<file path="config.mk">
export PLATFORM = asap7
export DESIGN_NAME = hamming_cw_deserializer_flat
export DESIGN_NICKNAME = d
export VERILOG_FILES = /design/src/rtl/hamming_pkg.sv /design/src/rtl/hamming_cw_deserializer_if.sv /design/src/rtl/hamming_cw_deserializer_sat_counter.sv /design/src/rtl/hamming_cw_deserializer.sv /design/src/flat_wrapper.sv
export SDC_FILE = /design/constraint.sdc
export NUM_CORES = 1
export LEC_CHECK = 0
export ABC_AREA = 1
export BUFFER_PORTS_ARGS = -buffer_cell BUFx4_ASAP7_75t_R
export CAP_MARGIN = 20
export CORE_MARGIN = 2.5
export CORE_UTILIZATION = 40
export CORNER = TC
export CTS_CLUSTER_DIAMETER = 40
export DETAILED_ROUTE_END_ITERATION = 10
export GPL_ROUTABILITY_DRIVEN = 0
export PLACE_DENSITY = 0.7
export RECOVER_POWER = 100
export SLEW_MARGIN = 20
export SYNTH_ARGS = -nofsm -noshare
export SYNTH_HDL_FRONTEND = slang
export SYNTH_HIERARCHICAL = 1
export SYNTH_MINIMUM_KEEP_SIZE = 0
export SYNTH_SLANG_ARGS = --single-unit
</file>
<file path="constraint.sdc">
# times in ps, capacitances in fF
create_clock -name clk -period 416 [get_ports clk]
set_input_delay 62.4 -clock clk [delete_from_list [all_inputs] [get_ports clk]]
set_output_delay 62.4 -clock clk [all_outputs]
set_load 5 [all_outputs]
</file>
<file path="src/rtl/hamming_pkg.sv">
// Shared Hamming(7,4) definitions used by the encoder, decoder and channel stages.
// Codeword bit positions are fixed here, so every stage agrees on the wire order.
package hamming_pkg;
  localparam int CW_W   = 7;
  localparam int DATA_W = 4;

  typedef enum logic {HUNT, SHIFT} state_t;

  localparam int D3 = 6;
  localparam int D2 = 5;
  localparam int D1 = 4;
  localparam int P4 = 3;
  localparam int D0 = 2;
  localparam int P2 = 1;
  localparam int P1 = 0;
endpackage

</file>
<file path="src/rtl/hamming_cw_deserializer_if.sv">
// Channel-side serial input, codeword handshake and statistics of the deserializer.
// The slave modport is the deserializer's view of these signals; master is the driver's view.
interface hamming_cw_deserializer_if #(parameter int CNT_W = 16);
  import hamming_pkg::*;

  logic             sync_i;
  logic             bit_i;
  logic             bit_valid_i;
  logic             clr_i;
  logic [CW_W-1:0]  cw_o;
  logic             cw_valid_o;
  logic             cw_ready_i;
  logic             overflow_o;
  logic [CNT_W-1:0] frame_cnt_o;
  logic [CNT_W-1:0] drop_cnt_o;
  logic [CNT_W-1:0] abort_cnt_o;

  modport slave (
    input  sync_i, bit_i, bit_valid_i, clr_i, cw_ready_i,
    output cw_o, cw_valid_o, overflow_o, frame_cnt_o, drop_cnt_o, abort_cnt_o
  );

  modport master (
    output sync_i, bit_i, bit_valid_i, clr_i, cw_ready_i,
    input  cw_o, cw_valid_o, overflow_o, frame_cnt_o, drop_cnt_o, abort_cnt_o
  );
endinterface

</file>
<file path="src/rtl/hamming_cw_deserializer_sat_counter.sv">
// Event counter that saturates at all-ones; a synchronous clear wins over a same-cycle increment.
module sat_counter #(
  parameter int CNT_W = 16
) (
  input  logic             clk,
  input  logic             rst,
  input  logic             inc,
  input  logic             clr,
  output logic [CNT_W-1:0] cnt
);
  always_ff @(posedge clk or posedge rst) begin
    if (rst) begin
      cnt <= '0;
    end else if (clr) begin
      cnt <= '0;
    end else if (inc && (cnt != {CNT_W{1'b1}})) begin
      cnt <= cnt + 1'b1;
    end
  end
endmodule

</file>
<file path="src/rtl/hamming_cw_deserializer.sv">
// Assembles a sync-framed bit-serial stream into 7-bit codewords behind a one-entry valid/ready register.
// Latency is 1 clk from the 7th bit to cw_valid_o; a word completing while the register is stalled is dropped.
module hamming_cw_deserializer
  import hamming_pkg::*;
#(
  parameter int CNT_W = 16
) (
  input  logic                    clk,
  input  logic                    rst,
  hamming_cw_deserializer_if.slave io
);
  state_t          state;
  logic [2:0]      bit_cnt;
  logic [CW_W-2:0] shift;
  logic [CW_W-1:0] cw;
  logic            cw_valid;
  logic            overflow;

  logic            start;
  logic            complete;
  logic            abort;
  logic            xfer;
  logic            drop;
  logic            load;

  // The first bit of a word is the MSB, so a left shift leaves it at bit 6 after seven bits.
  assign start    = io.bit_valid_i && io.sync_i;
  assign complete = io.bit_valid_i && !io.sync_i && (state == SHIFT) && (bit_cnt == 3'd6);
  assign abort    = start && (state == SHIFT) && (bit_cnt != 3'd0);
  assign xfer     = cw_valid && io.cw_ready_i;
  assign drop     = complete && cw_valid && !io.cw_ready_i;
  assign load     = complete && !drop;

  always_ff @(posedge clk or posedge rst) begin
    if (rst) begin
      state    <= HUNT;
      bit_cnt  <= 3'd0;
      shift    <= '0;
      cw       <= '0;
      cw_valid <= 1'b0;
      overflow <= 1'b0;
    end else begin
      if (start) begin
        state   <= SHIFT;
        bit_cnt <= 3'd1;
        shift   <= {{(CW_W-2){1'b0}}, io.bit_i};
      end else if (io.bit_valid_i && (state == SHIFT)) begin
        if (bit_cnt == 3'd6) begin
          state   <= HUNT;
          bit_cnt <= 3'd0;
        end else begin
          bit_cnt <= bit_cnt + 3'd1;
        end
        shift <= {shift[CW_W-3:0], io.bit_i};
      end

      if (load) begin
        cw       <= {shift, io.bit_i};
        cw_valid <= 1'b1;
      end else if (xfer) begin
        cw_valid <= 1'b0;
      end

      if (io.clr_i) begin
        overflow <= 1'b0;
      end else if (drop) begin
        overflow <= 1'b1;
      end
    end
  end

  assign io.cw_o       = cw;
  assign io.cw_valid_o = cw_valid;
  assign io.overflow_o = overflow;

  sat_counter #(.CNT_W(CNT_W)) u_frame_cnt (
    .clk(clk), .rst(rst), .inc(xfer),  .clr(io.clr_i), .cnt(io.frame_cnt_o)
  );

  sat_counter #(.CNT_W(CNT_W)) u_drop_cnt (
    .clk(clk), .rst(rst), .inc(drop),  .clr(io.clr_i), .cnt(io.drop_cnt_o)
  );

  sat_counter #(.CNT_W(CNT_W)) u_abort_cnt (
    .clk(clk), .rst(rst), .inc(abort), .clr(io.clr_i), .cnt(io.abort_cnt_o)
  );
endmodule

</file>
<file path="src/flat_wrapper.sv">
// flat-port wrapper written by rule: the top's interface ports become plain ports
module hamming_cw_deserializer_flat import hamming_pkg::*;
#(
  parameter int CNT_W = 16
)
  (clk, rst, io_sync_i, io_bit_i, io_bit_valid_i, io_clr_i, io_cw_ready_i, io_cw_o, io_cw_valid_o, io_overflow_o, io_frame_cnt_o, io_drop_cnt_o, io_abort_cnt_o);
  hamming_cw_deserializer_if #(.CNT_W(CNT_W)) io_i ();
  input  logic clk;
  input  logic rst;
  input wire logic [$bits(io_i.sync_i)-1:0] io_sync_i;
  input wire logic [$bits(io_i.bit_i)-1:0] io_bit_i;
  input wire logic [$bits(io_i.bit_valid_i)-1:0] io_bit_valid_i;
  input wire logic [$bits(io_i.clr_i)-1:0] io_clr_i;
  input wire logic [$bits(io_i.cw_ready_i)-1:0] io_cw_ready_i;
  output wire logic [$bits(io_i.cw_o)-1:0] io_cw_o;
  output wire logic [$bits(io_i.cw_valid_o)-1:0] io_cw_valid_o;
  output wire logic [$bits(io_i.overflow_o)-1:0] io_overflow_o;
  output wire logic [$bits(io_i.frame_cnt_o)-1:0] io_frame_cnt_o;
  output wire logic [$bits(io_i.drop_cnt_o)-1:0] io_drop_cnt_o;
  output wire logic [$bits(io_i.abort_cnt_o)-1:0] io_abort_cnt_o;
  assign io_i.sync_i = io_sync_i;
  assign io_i.bit_i = io_bit_i;
  assign io_i.bit_valid_i = io_bit_valid_i;
  assign io_i.clr_i = io_clr_i;
  assign io_i.cw_ready_i = io_cw_ready_i;
  assign io_cw_o = io_i.cw_o;
  assign io_cw_valid_o = io_i.cw_valid_o;
  assign io_overflow_o = io_i.overflow_o;
  assign io_frame_cnt_o = io_i.frame_cnt_o;
  assign io_drop_cnt_o = io_i.drop_cnt_o;
  assign io_abort_cnt_o = io_i.abort_cnt_o;
  hamming_cw_deserializer #(.CNT_W(CNT_W)) u_core (.clk(clk), .rst(rst), .io(io_i));
endmodule
</file>
==> results.py, run 1 <==
metrics = {
    "pwr": {
        "ir_drop_mv": 1.66,
        "finalPower_mw": 0.591,
        "p_per_area_nw_per_um2": 7130,
        "leakagePower_nw": 56.8,
    },
    "outcome": {
        "status": "finished clean",
    },
    "worst_setup_path": {
        "cp.arrival_ps": 418,
        "critPathMaxFanout": 9,
        "cp-start-kind": "flip-flop",
        "required_ps": 460,
        "worst-setup-path-type": "flip-flop to flip-flop",
        "end_kind": "flip-flop",
    },
    "place": {
        "portBuffers": 63,
        "place_inst": 753,
        "place_area_um2": 81.5,
        "place_ws_ps": 60.7,
        "dp_hpwl_mm": 1.10,
    },
    "finish": {
        "areaGrowthSynthToFinish_pct": 18.3,
        "n_antenna_cell": 0,
        "drive_gt1_share_pct": 20.8,
        "instances_no_fill": 769,
        "nets": 675,
        "fillers": 912,
        "utilization_pct": 48.6,
        "fin_area_um2": 83.0,
    },
    "yosys": {
        "synthTopCellsByCount": "INVx1 (91), NAND2x1 (86), NOR2x1 (73)",
        "yosysTopAreaCell": "DFFASRHQNx1",
        "synthArstFlopShare_pct": 100,
        "synth_top_area_share_pct": 36.2,
        "post_synth_xor_area_fraction_pct": 2.06,
        "yosysMostFrequentCell": "INVx1",
        "ys_seq_area_share_pct": 36.2,
        "ys.flop_type": "DFFASRHQNx1",
        "synth_comb_area_leader": "simple AND/OR/NAND/NOR gates",
        "synth_warnings": 36,
        "netlist_area_um2": 70.1,
        "synth.distinct_cells": 28,
        "yosys.area_share.simple_pct": 35.2,
        "ys_ff_latch": 67,
        "post_synth_fa_ha_maj_area_fraction_pct": 0,
        "synth_top_cells_by_area": "DFFASRHQNx1 (36%), NAND2x1 (11%), NOR2x1 (9.1%), AOI21x1 (8.2%), INVx1 (5.7%)",
        "synth_compound_area_share_pct": 18.1,
        "netlist_instances": 538,
        "synth_area_per_cell_um2": 0.130,
    },
    "sta": {
        "layout_min_cycle_time_ps": 374,
        "fin_worst_hold_slack_ps": 30.6,
        "worst_pin_slew_ps": 159,
        "finalClockSkew_ps": 4.26,
        "max_freq_mhz": 2670,
        "period_share_pct": 89.9,
        "rsz0062_at_grt": "false",
        "finalSetupViolations": 0,
        "fin_ws_ps": 42.0,
        "hold_violations": 0,
        "slew_violations": 0,
        "fin_tns_setup_ps": 0,
        "max_slew_margin_pct": 50.4,
    },
    "drt": {
        "vias_per_cell": 6.12,
        "wl_mm": 1.39,
        "m3WireLength_um": 708,
        "drt-initial-drc-count": 61,
        "highest_layer": "M5",
        "postRouteAntennaNets": 0,
        "routed-via-count": 4709,
        "dr.pass1.iters": 3,
        "route.m4.wl_um": 107,
        "routedWlPerCell_um": 1.81,
        "post-route-drc-count": 0,
        "wl_m2_um": 522,
    },
    "floorplanning": {
        "die_area_um2": 333,
        "io-pin-count": 64,
        "core-area_um2": 171,
        "num_rows": 48,
        "die_h_um": 18.2,
        "initial_core_util_pct": 41.1,
        "die-width_um": 18.2,
    },
    "clocking": {
        "clk_latency_ps": 63,
        "htreeDepth": 3,
        "cts_hold_buf": 0,
        "cts_num_sinks": 67,
        "clockBufferDepth": 2,
        "cts_tree": "done",
        "numCtsBuffers": 9,
        "cts_setup_buffers": 0,
        "clk_pin_slew_worst_paths_ps": 21,
        "cts_resized": 0,
        "cts_root_buf": "BUFx4",
    },
    "global_route": {
        "grt_pass1_vias": 4509,
        "grt_max_degree": 35,
        "grt_pass1_wl_mm": 2.25,
        "overflow": 0,
        "grtUsageTotal_pct": 5.23,
    },
    "hold_path": {
        "holdCritPathClass": "input port to flip-flop",
    },
    "flow_run": {
        "cap_violations": 0,
    },
}
## cell usage in the layout (no fill, tap or decap), types with 12 or more instances in the layout
cell and count:
INVx1 95, NAND2x1 88, NOR2x1 76, BUFx4 72, DFFASRHQNx1 67, TIEHIx1 67
AOI21x1 49, OAI21x1 20, AO21x1 20, NOR3x1 19, NAND3x1 14, NOR2x2 12
## layout make-up
cell class | count | area, um2 | area share (%)
clock buffer | 16 | 1.97 | 2.37
inverter | 97 | 4.27 | 5.15
multi-input combinational | 356 | 38.5 | 46.4
sequential | 67 | 25.4 | 30.6
tap | 96 | 2.80 | 3.37
tie | 67 | 2.93 | 3.53
timing repair buffer | 70 | 7.12 | 8.57
## flip-flops by register name (all words and copies together), names as in the netlist
name and flops:
u_core/u_drop_cnt/cnt 16, u_core/shift 6, u_core/bit_cnt 3, u_core/io.cw_o 7, u_core/state 1, u_core/io.cw_valid_o 1
u_core/u_abort_cnt/cnt 16, u_core/u_frame_cnt/cnt 16, u_core/io.overflow_o 1
## critical path, cell delays in order, from the launching register on
cell and delay, ps:
DFFASRHQNx1 88, NOR2x2 25, NAND2x2 11, NOR2x1 20
NAND2x2 13, INVx1 21, INVx1 24, AOI21x1 48
BUFx2 57, NOR3x1 25, AOI21x1 16
## metal layers
layer | global-route usage (%) | up-vias
M1 | - | 1864
M2 | 11.2 | 2619
M3 | 10.7 | 173
M4 | 1.89 | 53
M5 | 1.63 | 0
M6 | 0 | 0
M7 | 0 | -
## logic make-up (layout without fill, tap and decap cells)
group                     Yosys count  count (layout)
DFF                                67              67
AOI/OAI and AO/OA                 109             109
and+or+nand+nor                   238             238
buffers and inverters             111             183
other                               4              67
xor gates and xnor gates            9               9
## where the power goes
group          internal (mW)  leakage, nW  switching [mW]
Combinational         0.0859         43.8           0.143
Clock                 0.0853         2.47          0.0678
Sequential             0.175         10.5          0.0346
## path summary, 6_finish.rpt
| kind | start | endpoint | slack (ps) | cells past startpoint |
|---|---|---|---|---|
| max in group asynchronous | rst | u_core/shift[0] | 339 | 2 |
| setup / recovery | u_core/bit_cnt[1] | u_core/u_drop_cnt/cnt[13] | 42 | 10 |
| min in group asynchronous | rst | u_core/u_abort_cnt/cnt[10] | 41 | 2 |
| hold reg to reg | u_core/io.overflow_o | u_core/io.overflow_o | 59 | 1 |
| setup reg to reg | u_core/bit_cnt[1] | u_core/u_drop_cnt/cnt[13] | 42 | 10 |
| hold / removal | io_bit_i | u_core/io.cw_o[0] | 31 | 3 |
No activity file was read; power rests on OpenSTA's default activity.
==> run 2: changes to the inputs <==
--- a/config.mk
+++ b/config.mk
@@ -14,11 +14,10 @@
 export CTS_CLUSTER_DIAMETER = 40
 export DETAILED_ROUTE_END_ITERATION = 10
 export GPL_ROUTABILITY_DRIVEN = 0
+export MAX_ROUTING_LAYER = M5
 export PLACE_DENSITY = 0.7
 export RECOVER_POWER = 100
 export SLEW_MARGIN = 20
 export SYNTH_ARGS = -nofsm -noshare
 export SYNTH_HDL_FRONTEND = slang
-export SYNTH_HIERARCHICAL = 1
-export SYNTH_MINIMUM_KEEP_SIZE = 0
 export SYNTH_SLANG_ARGS = --single-unit
==> run 2 against run 1 <==
  * Hold slack worse by 4.9 ps
  * Clock skew increased by 0.70 ps
  * Via count fell by 6.6%
  * Area after synthesis shrank 7.1%
  * Die area fell by 5.2%
  * Fmax is 1.2% higher
  * Sequential share of layout area increased by 2.0 points
  * Global-route usage rose by 1.3 points
  * Critical endpoint is now u_core.u_frame_cnt.cnt[11]
  * Largest power group is now registers
==> results.py, run 2 <==
metrics = {
    "outcome": {
        "status": "finished clean",
    },
    "worst_setup_path": {
        "crit_path_frequent_cell": "NOR2x1",
        "critPathMaxFanout": 11,
        "worst-setup-path-type": "flip-flop to flip-flop",
        "r2r_setup_slack_ps": 46,
        "cp.arrival_ps": 427,
        "critPathLaunch": "u_core.u_frame_cnt.cnt[0]",
        "end_kind": "flip-flop",
        "required_ps": 473,
        "crit_chain": "NOR2x1, NAND2x1, NOR2x1, AOI21x1, NOR2x1, NAND2x1, OAI21x1",
        "rr_worst_depth": 7,
        "r2r-start": "u_core.u_frame_cnt.cnt[0]",
        "cpPeakStageDelay_ps": 71,
        "cp-start-kind": "flip-flop",
        "critPathSlowestCell": "DFFASRHQNx1",
    },
    "clocking": {
        "cts_tree": "done",
        "clockBufferDepth": 2,
        "cts_num_sinks": 67,
        "clk_latency_ps": 64,
        "numCtsBuffers": 9,
        "cts_setup_buffers": 0,
        "clk_pin_slew_worst_paths_ps": 23,
        "cts_root_buf": "BUFx4",
        "cts_resized": 0,
        "htreeDepth": 3,
        "cts_hold_buf": 0,
    },
    "sta": {
        "period_share_pct": 88.9,
        "slew_violations": 0,
        "layout_min_cycle_time_ps": 370,
        "worst_pin_slew_ps": 312,
        "rsz0062_at_grt": "false",
        "finalClockSkew_ps": 4.96,
        "hold_violations": 0,
        "fin_tns_setup_ps": 0,
        "max_slew_margin_pct": 2.35,
        "finalSetupViolations": 0,
        "max_freq_mhz": 2700,
    },
    "global_route": {
        "use_m4_pct": 2.12,
        "m3_usage_pct": 9.68,
        "grt_max_degree": 68,
        "grt_use_m2_pct": 11.0,
        "grt.busiest_layer": "M2",
        "grt_pass1_wl_mm": 2.07,
        "overflow": 0,
        "grt_pass1_vias": 4146,
        "grtUsageTotal_pct": 6.48,
    },
    "flow_run": {
        "cap_violations": 0,
    },
    "yosys": {
        "netlist_instances": 497,
        "synth_top_cells_by_area": "DFFASRHQNx1 (39%), NAND2x1 (12%), NOR2x1 (11%), AOI21x1 (6.3%), INVx1 (5.6%)",
        "yosysTopAreaCell": "DFFASRHQNx1",
        "synth_area_per_cell_um2": 0.131,
        "synthArstFlopShare_pct": 100,
        "ys_ff_latch": 67,
        "yosysMostFrequentCell": "NAND2x1",
        "synth.distinct_cells": 27,
        "synth_warnings": 1,
        "ys.flop_type": "DFFASRHQNx1",
        "synth_top_area_share_pct": 39.0,
        "netlist_area_um2": 65.1,
        "ys_seq_area_share_pct": 39.0,
        "synthTopCellsByCount": "NAND2x1 (91), INVx1 (83), NOR2x1 (81)",
    },
    "drt": {
        "post-route-drc-count": 0,
        "dr.pass1.iters": 3,
        "routed-via-count": 4400,
        "m3WireLength_um": 624,
        "route.m4.wl_um": 117,
        "wl_mm": 1.29,
        "drt-initial-drc-count": 62,
        "postRouteAntennaNets": 0,
        "wl_m2_um": 514,
        "routedWlPerCell_um": 1.77,
        "vias_per_cell": 6.03,
    },
    "finish": {
        "nets": 640,
        "drive_gt1_share_pct": 19.4,
        "n_antenna_cell": 0,
        "final_cell_mix": "NAND2x1 (93), NOR2x1 (88), INVx1 (84), BUFx4 (72)",
        "fillers": 848,
        "reg.largest.list": "u_core.u_abort_cnt.cnt: 16 flops, u_core.u_drop_cnt.cnt: 16 flops, u_core.u_frame_cnt.cnt: 16 flops",
        "layout_commonest_cell": "NAND2x1",
        "areaGrowthSynthToFinish_pct": 19.7,
    },
    "pwr": {
        "finalPower_mw": 0.485,
        "ir_drop_mv": 1.89,
        "p_per_area_nw_per_um2": 6220,
        "leakagePower_nw": 57.8,
    },
    "hold_path": {
        "holdCritPathClass": "input port to flip-flop",
        "whs_path_depth": 2,
        "hp-start": "io_bit_i",
    },
    "floorplanning": {
        "die_h_um": 17.8,
        "die_area_um2": 315,
        "core-area_um2": 158,
        "die-width_um": 17.8,
        "num_rows": 46,
        "initial_core_util_pct": 41.3,
        "io-pin-count": 64,
    },
    "place": {
        "dp_hpwl_um": 997,
        "portBuffers": 63,
    },
}
[run 2: cell count changes after synthesis, moves of 6 or more]
cell | previous run | this run
AOI21x1 | 49 | 35
NAND3x1 | 14 | 5
XOR2x2 | 9 | 19
OAI21x1 | 20 | 29
NOR2x1 | 73 | 81
NOR2x2 | 15 | 9
INVx1 | 91 | 83
AND3x1 | 9 | 3
NOR3x1 | 19 | 8
[run 2: where the power goes]
part           switching, mW  internal, mW
clock network         0.0708        0.0812
registers             0.0223         0.155
logic                 0.0949        0.0609
total                  0.188         0.297
[run 2: cell families (layout without fill, tap and decap cells)]
logic type                count (synthesis)  in the layout  synth area share, %
and+or+nand+nor                         220            220                 32.3
buffers and inverters                    94            169                 7.21
AOI/OAI and AO/OA                        96             96                 16.7
DFF                                      67             67                 39.0
other                                     1             67               0.0672
xor gates and xnor gates                 19             19                 4.68
[run 2: final timing paths]
check                                        endpoint
min in group asynchronous   u_core.u_abort_cnt.cnt[4]
setup / recovery           u_core.u_frame_cnt.cnt[11]
hold / removal                      u_core.io.cw_o[0]
setup reg to reg           u_core.u_frame_cnt.cnt[11]
hold reg to reg            u_core.u_frame_cnt.cnt[15]
max in group asynchronous    u_core.u_drop_cnt.cnt[9]
[run 2: worst max-delay path, delay by kind of cell (launching register included)]
family,cells,cell delay (ps)
and+or+nand+nor,5,209
AOI/OAI and AO/OA,2,80
DFF,1,71
[run 2: layout make-up]
class	instances	area (um2)	area share (%)
clock inverter	2	0.160	0.206
tap	92	2.68	3.44
tie	67	2.93	3.76
sequential	67	25.4	32.6
timing repair buffer	69	6.90	8.84
clock buffer	14	1.78	2.28
multi-input combinational	335	34.5	44.2
inverter	84	3.67	4.71
[run 2: layer usage]
layer / up-vias / share of wire, %
M1: 1741 / -
M2: 2422 / 40
M3: 191 / 48
M4: 46 / 9.1
M5: 0 / 2.8
M6: 0 / 0
M7: - / 0
[run 2: per-stage QoR]
stage / util (%) / std cells / worst slack [ps] / area (um2) / hold slack (ps)
after global placement: 48.6 / 714 / 84.9 / 76.7 / 64.9
after detailed placement: 48.6 / 714 / 75.4 / 76.7 / 65.1
after global routing: 49.5 / 730 / 26.1 / 78.0 / 22.2
after floorplan: - / 563 / 137 / 68.0 / 61.9
final: 49.5 / 730 / 46.3 / 78.0 / 25.7
after CTS: 49.9 / 730 / 70.3 / 78.6 / 24.3
==> run 3: changes to the inputs <==
--- a/config.mk
+++ b/config.mk
@@ -16,7 +16,6 @@
 export GPL_ROUTABILITY_DRIVEN = 0
 export MAX_ROUTING_LAYER = M5
 export PLACE_DENSITY = 0.7
-export RECOVER_POWER = 100
 export SLEW_MARGIN = 20
 export SYNTH_ARGS = -nofsm -noshare
 export SYNTH_HDL_FRONTEND = slang
==> run 3 against run 2 <==
  * Clock skew grew 0.27 ps
  * Via count decreased by 0.64%
  * Cell count unchanged
  * Non-clock buffer count did not move
  * Design area rose by 0.80%
  * First-iteration DRC count rose by 3.2%
  * Fmax is 6.3% higher
  * Sequential share of layout area fell by 0.26 points
  * Critical path depth is the same
  * Clock-buffer cell count unchanged
  * Die area stayed put
  * Hold slack improved by 0.094 ps
  * Critical path type unchanged
  * Critical endpoint is now u_core.u_frame_cnt.cnt[13]
==> results.py, run 3 (synthesis gave the netlist of run 2 again) <==
metrics = {
    "global_route": {
        "grt_pass1_wl_mm": 2.07,
        "grt_max_degree": 68,
        "overflow": 0,
        "grtUsageTotal_pct": 6.48,
        "grt_pass1_vias": 4146,
    },
    "hold_path": {
        "holdCritPathClass": "input port to flip-flop",
    },
    "finish": {
        "reg.largest.list": "u_core.u_abort_cnt.cnt: 16 flops, u_core.u_drop_cnt.cnt: 16 flops, u_core.u_frame_cnt.cnt: 16 flops",
        "nets": 640,
        "layout_commonest_cell": "NAND2x1",
        "n_antenna_cell": 0,
        "drive_gt1_share_pct": 21.2,
        "final_cell_mix": "NAND2x1 (91), INVx1 (82), NOR2x1 (81), BUFx4 (72)",
        "fillers": 842,
        "fin_area_um2": 78.6,
        "areaGrowthSynthToFinish_pct": 20.7,
    },
    "place": {
        "place_area_um2": 76.7,
        "dp_hpwl_um": 997,
        "portBuffers": 63,
    },
    "drt": {
        "post-route-drc-count": 0,
        "drt-initial-drc-count": 64,
        "wl_mm": 1.29,
        "routed-via-count": 4372,
        "postRouteAntennaNets": 0,
        "routedWlPerCell_um": 1.77,
        "dr.pass1.iters": 2,
        "vias_per_cell": 5.99,
    },
    "worst_setup_path": {
        "cp-start-kind": "flip-flop",
        "required_ps": 473,
        "cp.arrival_ps": 405,
        "end_kind": "flip-flop",
        "worst-setup-path-type": "flip-flop to flip-flop",
        "critPathSlowestCell": "DFFASRHQNx1",
        "cpPeakStageDelay_ps": 75,
        "crit_chain": "NOR2x2, NAND2x1, NOR2x2, AOI21x1, NOR2x1, NAND2x1, OAI21x1",
        "critPathMaxFanout": 11,
    },
    "clocking": {
        "cts_hold_buf": 0,
        "clk_pin_slew_worst_paths_ps": 23,
        "cts_root_buf": "BUFx4",
        "htreeDepth": 3,
        "cts_num_sinks": 67,
        "numCtsBuffers": 9,
        "cts_setup_buffers": 0,
        "clockBufferDepth": 2,
        "clk_latency_ps": 64,
        "cts_resized": 0,
        "cts_tree": "done",
    },
    "sta": {
        "layout_min_cycle_time_ps": 348,
        "rsz0062_at_grt": "false",
        "worst_pin_slew_ps": 226,
        "hold_violations": 0,
        "fin_tns_setup_ps": 0,
        "slew_violations": 0,
        "max_freq_mhz": 2870,
        "finalSetupViolations": 0,
        "period_share_pct": 83.6,
        "max_slew_margin_pct": 29.4,
        "finalClockSkew_ps": 5.22,
    },
    "outcome": {
        "status": "finished clean",
    },
    "floorplanning": {
        "io-pin-count": 64,
        "initial_core_util_pct": 41.3,
        "core-area_um2": 158,
        "die_h_um": 17.8,
        "die_area_um2": 315,
        "die-width_um": 17.8,
        "num_rows": 46,
    },
    "pwr": {
        "leakagePower_nw": 58.5,
        "p_per_area_nw_per_um2": 6200,
        "ir_drop_mv": 1.91,
    },
    "flow_run": {
        "cap_violations": 0,
    },
}
==> run 3: cell types whose count changed in the layout (fill, tap and decap cells not counted), moves of 2 or more <==
cell	delta
NOR2x1	-7
NOR2x2	+7
BUFx2	-4
BUFx3	+4
INVx1	-2
NAND2x1	-2
NAND2x2	+2
==> run 3: report_power, final <==
part	switching [mW]	internal, mW	leakage (nW)
Clock	0.0712	0.0812	2.48
Combinational	0.0955	0.0618	46.0
Sequential	0.0230	0.155	10.1
Total	0.190	0.298	58.5
==> run 3: routing by layer <==
layer / vias to the layer above / global-route usage, % / routed length [um]
M7: - / - / 0
M6: 0 / - / 0
M5: 0 / 1.44 / 35
M4: 44 / 2.12 / 110
M3: 180 / 9.68 / 624
M2: 2407 / 11.0 / 522
M1: 1741 / - / -
==> run 3: layout make-up <==
| class | instances | area (um2) | share of cell area, % |
|---|---|---|---|
| Clock buffer | 14 | 1.78 | 2.26 |
| Clock inverter | 2 | 0.160 | 0.204 |
| Inverter | 84 | 3.72 | 4.73 |
| Multi-Input combinational cell | 335 | 35.0 | 44.5 |
| Sequential cell | 67 | 25.4 | 32.3 |
| Tap cell | 92 | 2.68 | 3.41 |
| Tie cell | 67 | 2.93 | 3.73 |
| Timing Repair Buffer | 69 | 6.95 | 8.85 |
==> run 3: stage by stage <==
stage / total power [mW] / util, % / hold WS [ps] / worst slack, ps / instances
floorplan: 0.301 / - / 61.9 / 137 / 563
global placement: 0.339 / 48.6 / 64.9 / 84.9 / 714
detailed placement: 0.341 / 48.6 / 65.1 / 75.4 / 714
CTS: 0.492 / 49.9 / 24.3 / 70.3 / 730
global route: 0.506 / 49.9 / 22.2 / 50.6 / 730
finish: 0.488 / 49.9 / 25.8 / 68.1 / 730
==> run 3: worst max-delay path: cells and delay by family, from the launching register on <==
kind | cells | cell delay [ps]
AOI/OAI and AO/OA | 2 | 75
and+or+nand+nor | 5 | 187
DFF | 1 | 75
==> run 3: final timing paths <==
kind                                                    to                        from  depth (start not counted)  slack (ps)
worst max-delay path            u_core.u_frame_cnt.cnt[13]   u_core.u_frame_cnt.cnt[0]                          7          68
worst max register to register  u_core.u_frame_cnt.cnt[13]   u_core.u_frame_cnt.cnt[0]                          7          68
worst min register to register  u_core.u_frame_cnt.cnt[15]  u_core.u_frame_cnt.cnt[15]                          1          64
min in group asynchronous        u_core.u_abort_cnt.cnt[4]                         rst                          3          54
max in group asynchronous        u_core.u_abort_cnt.cnt[8]                         rst                          3         300
worst min-delay path                     u_core.io.cw_o[0]                    io_bit_i                          2          26
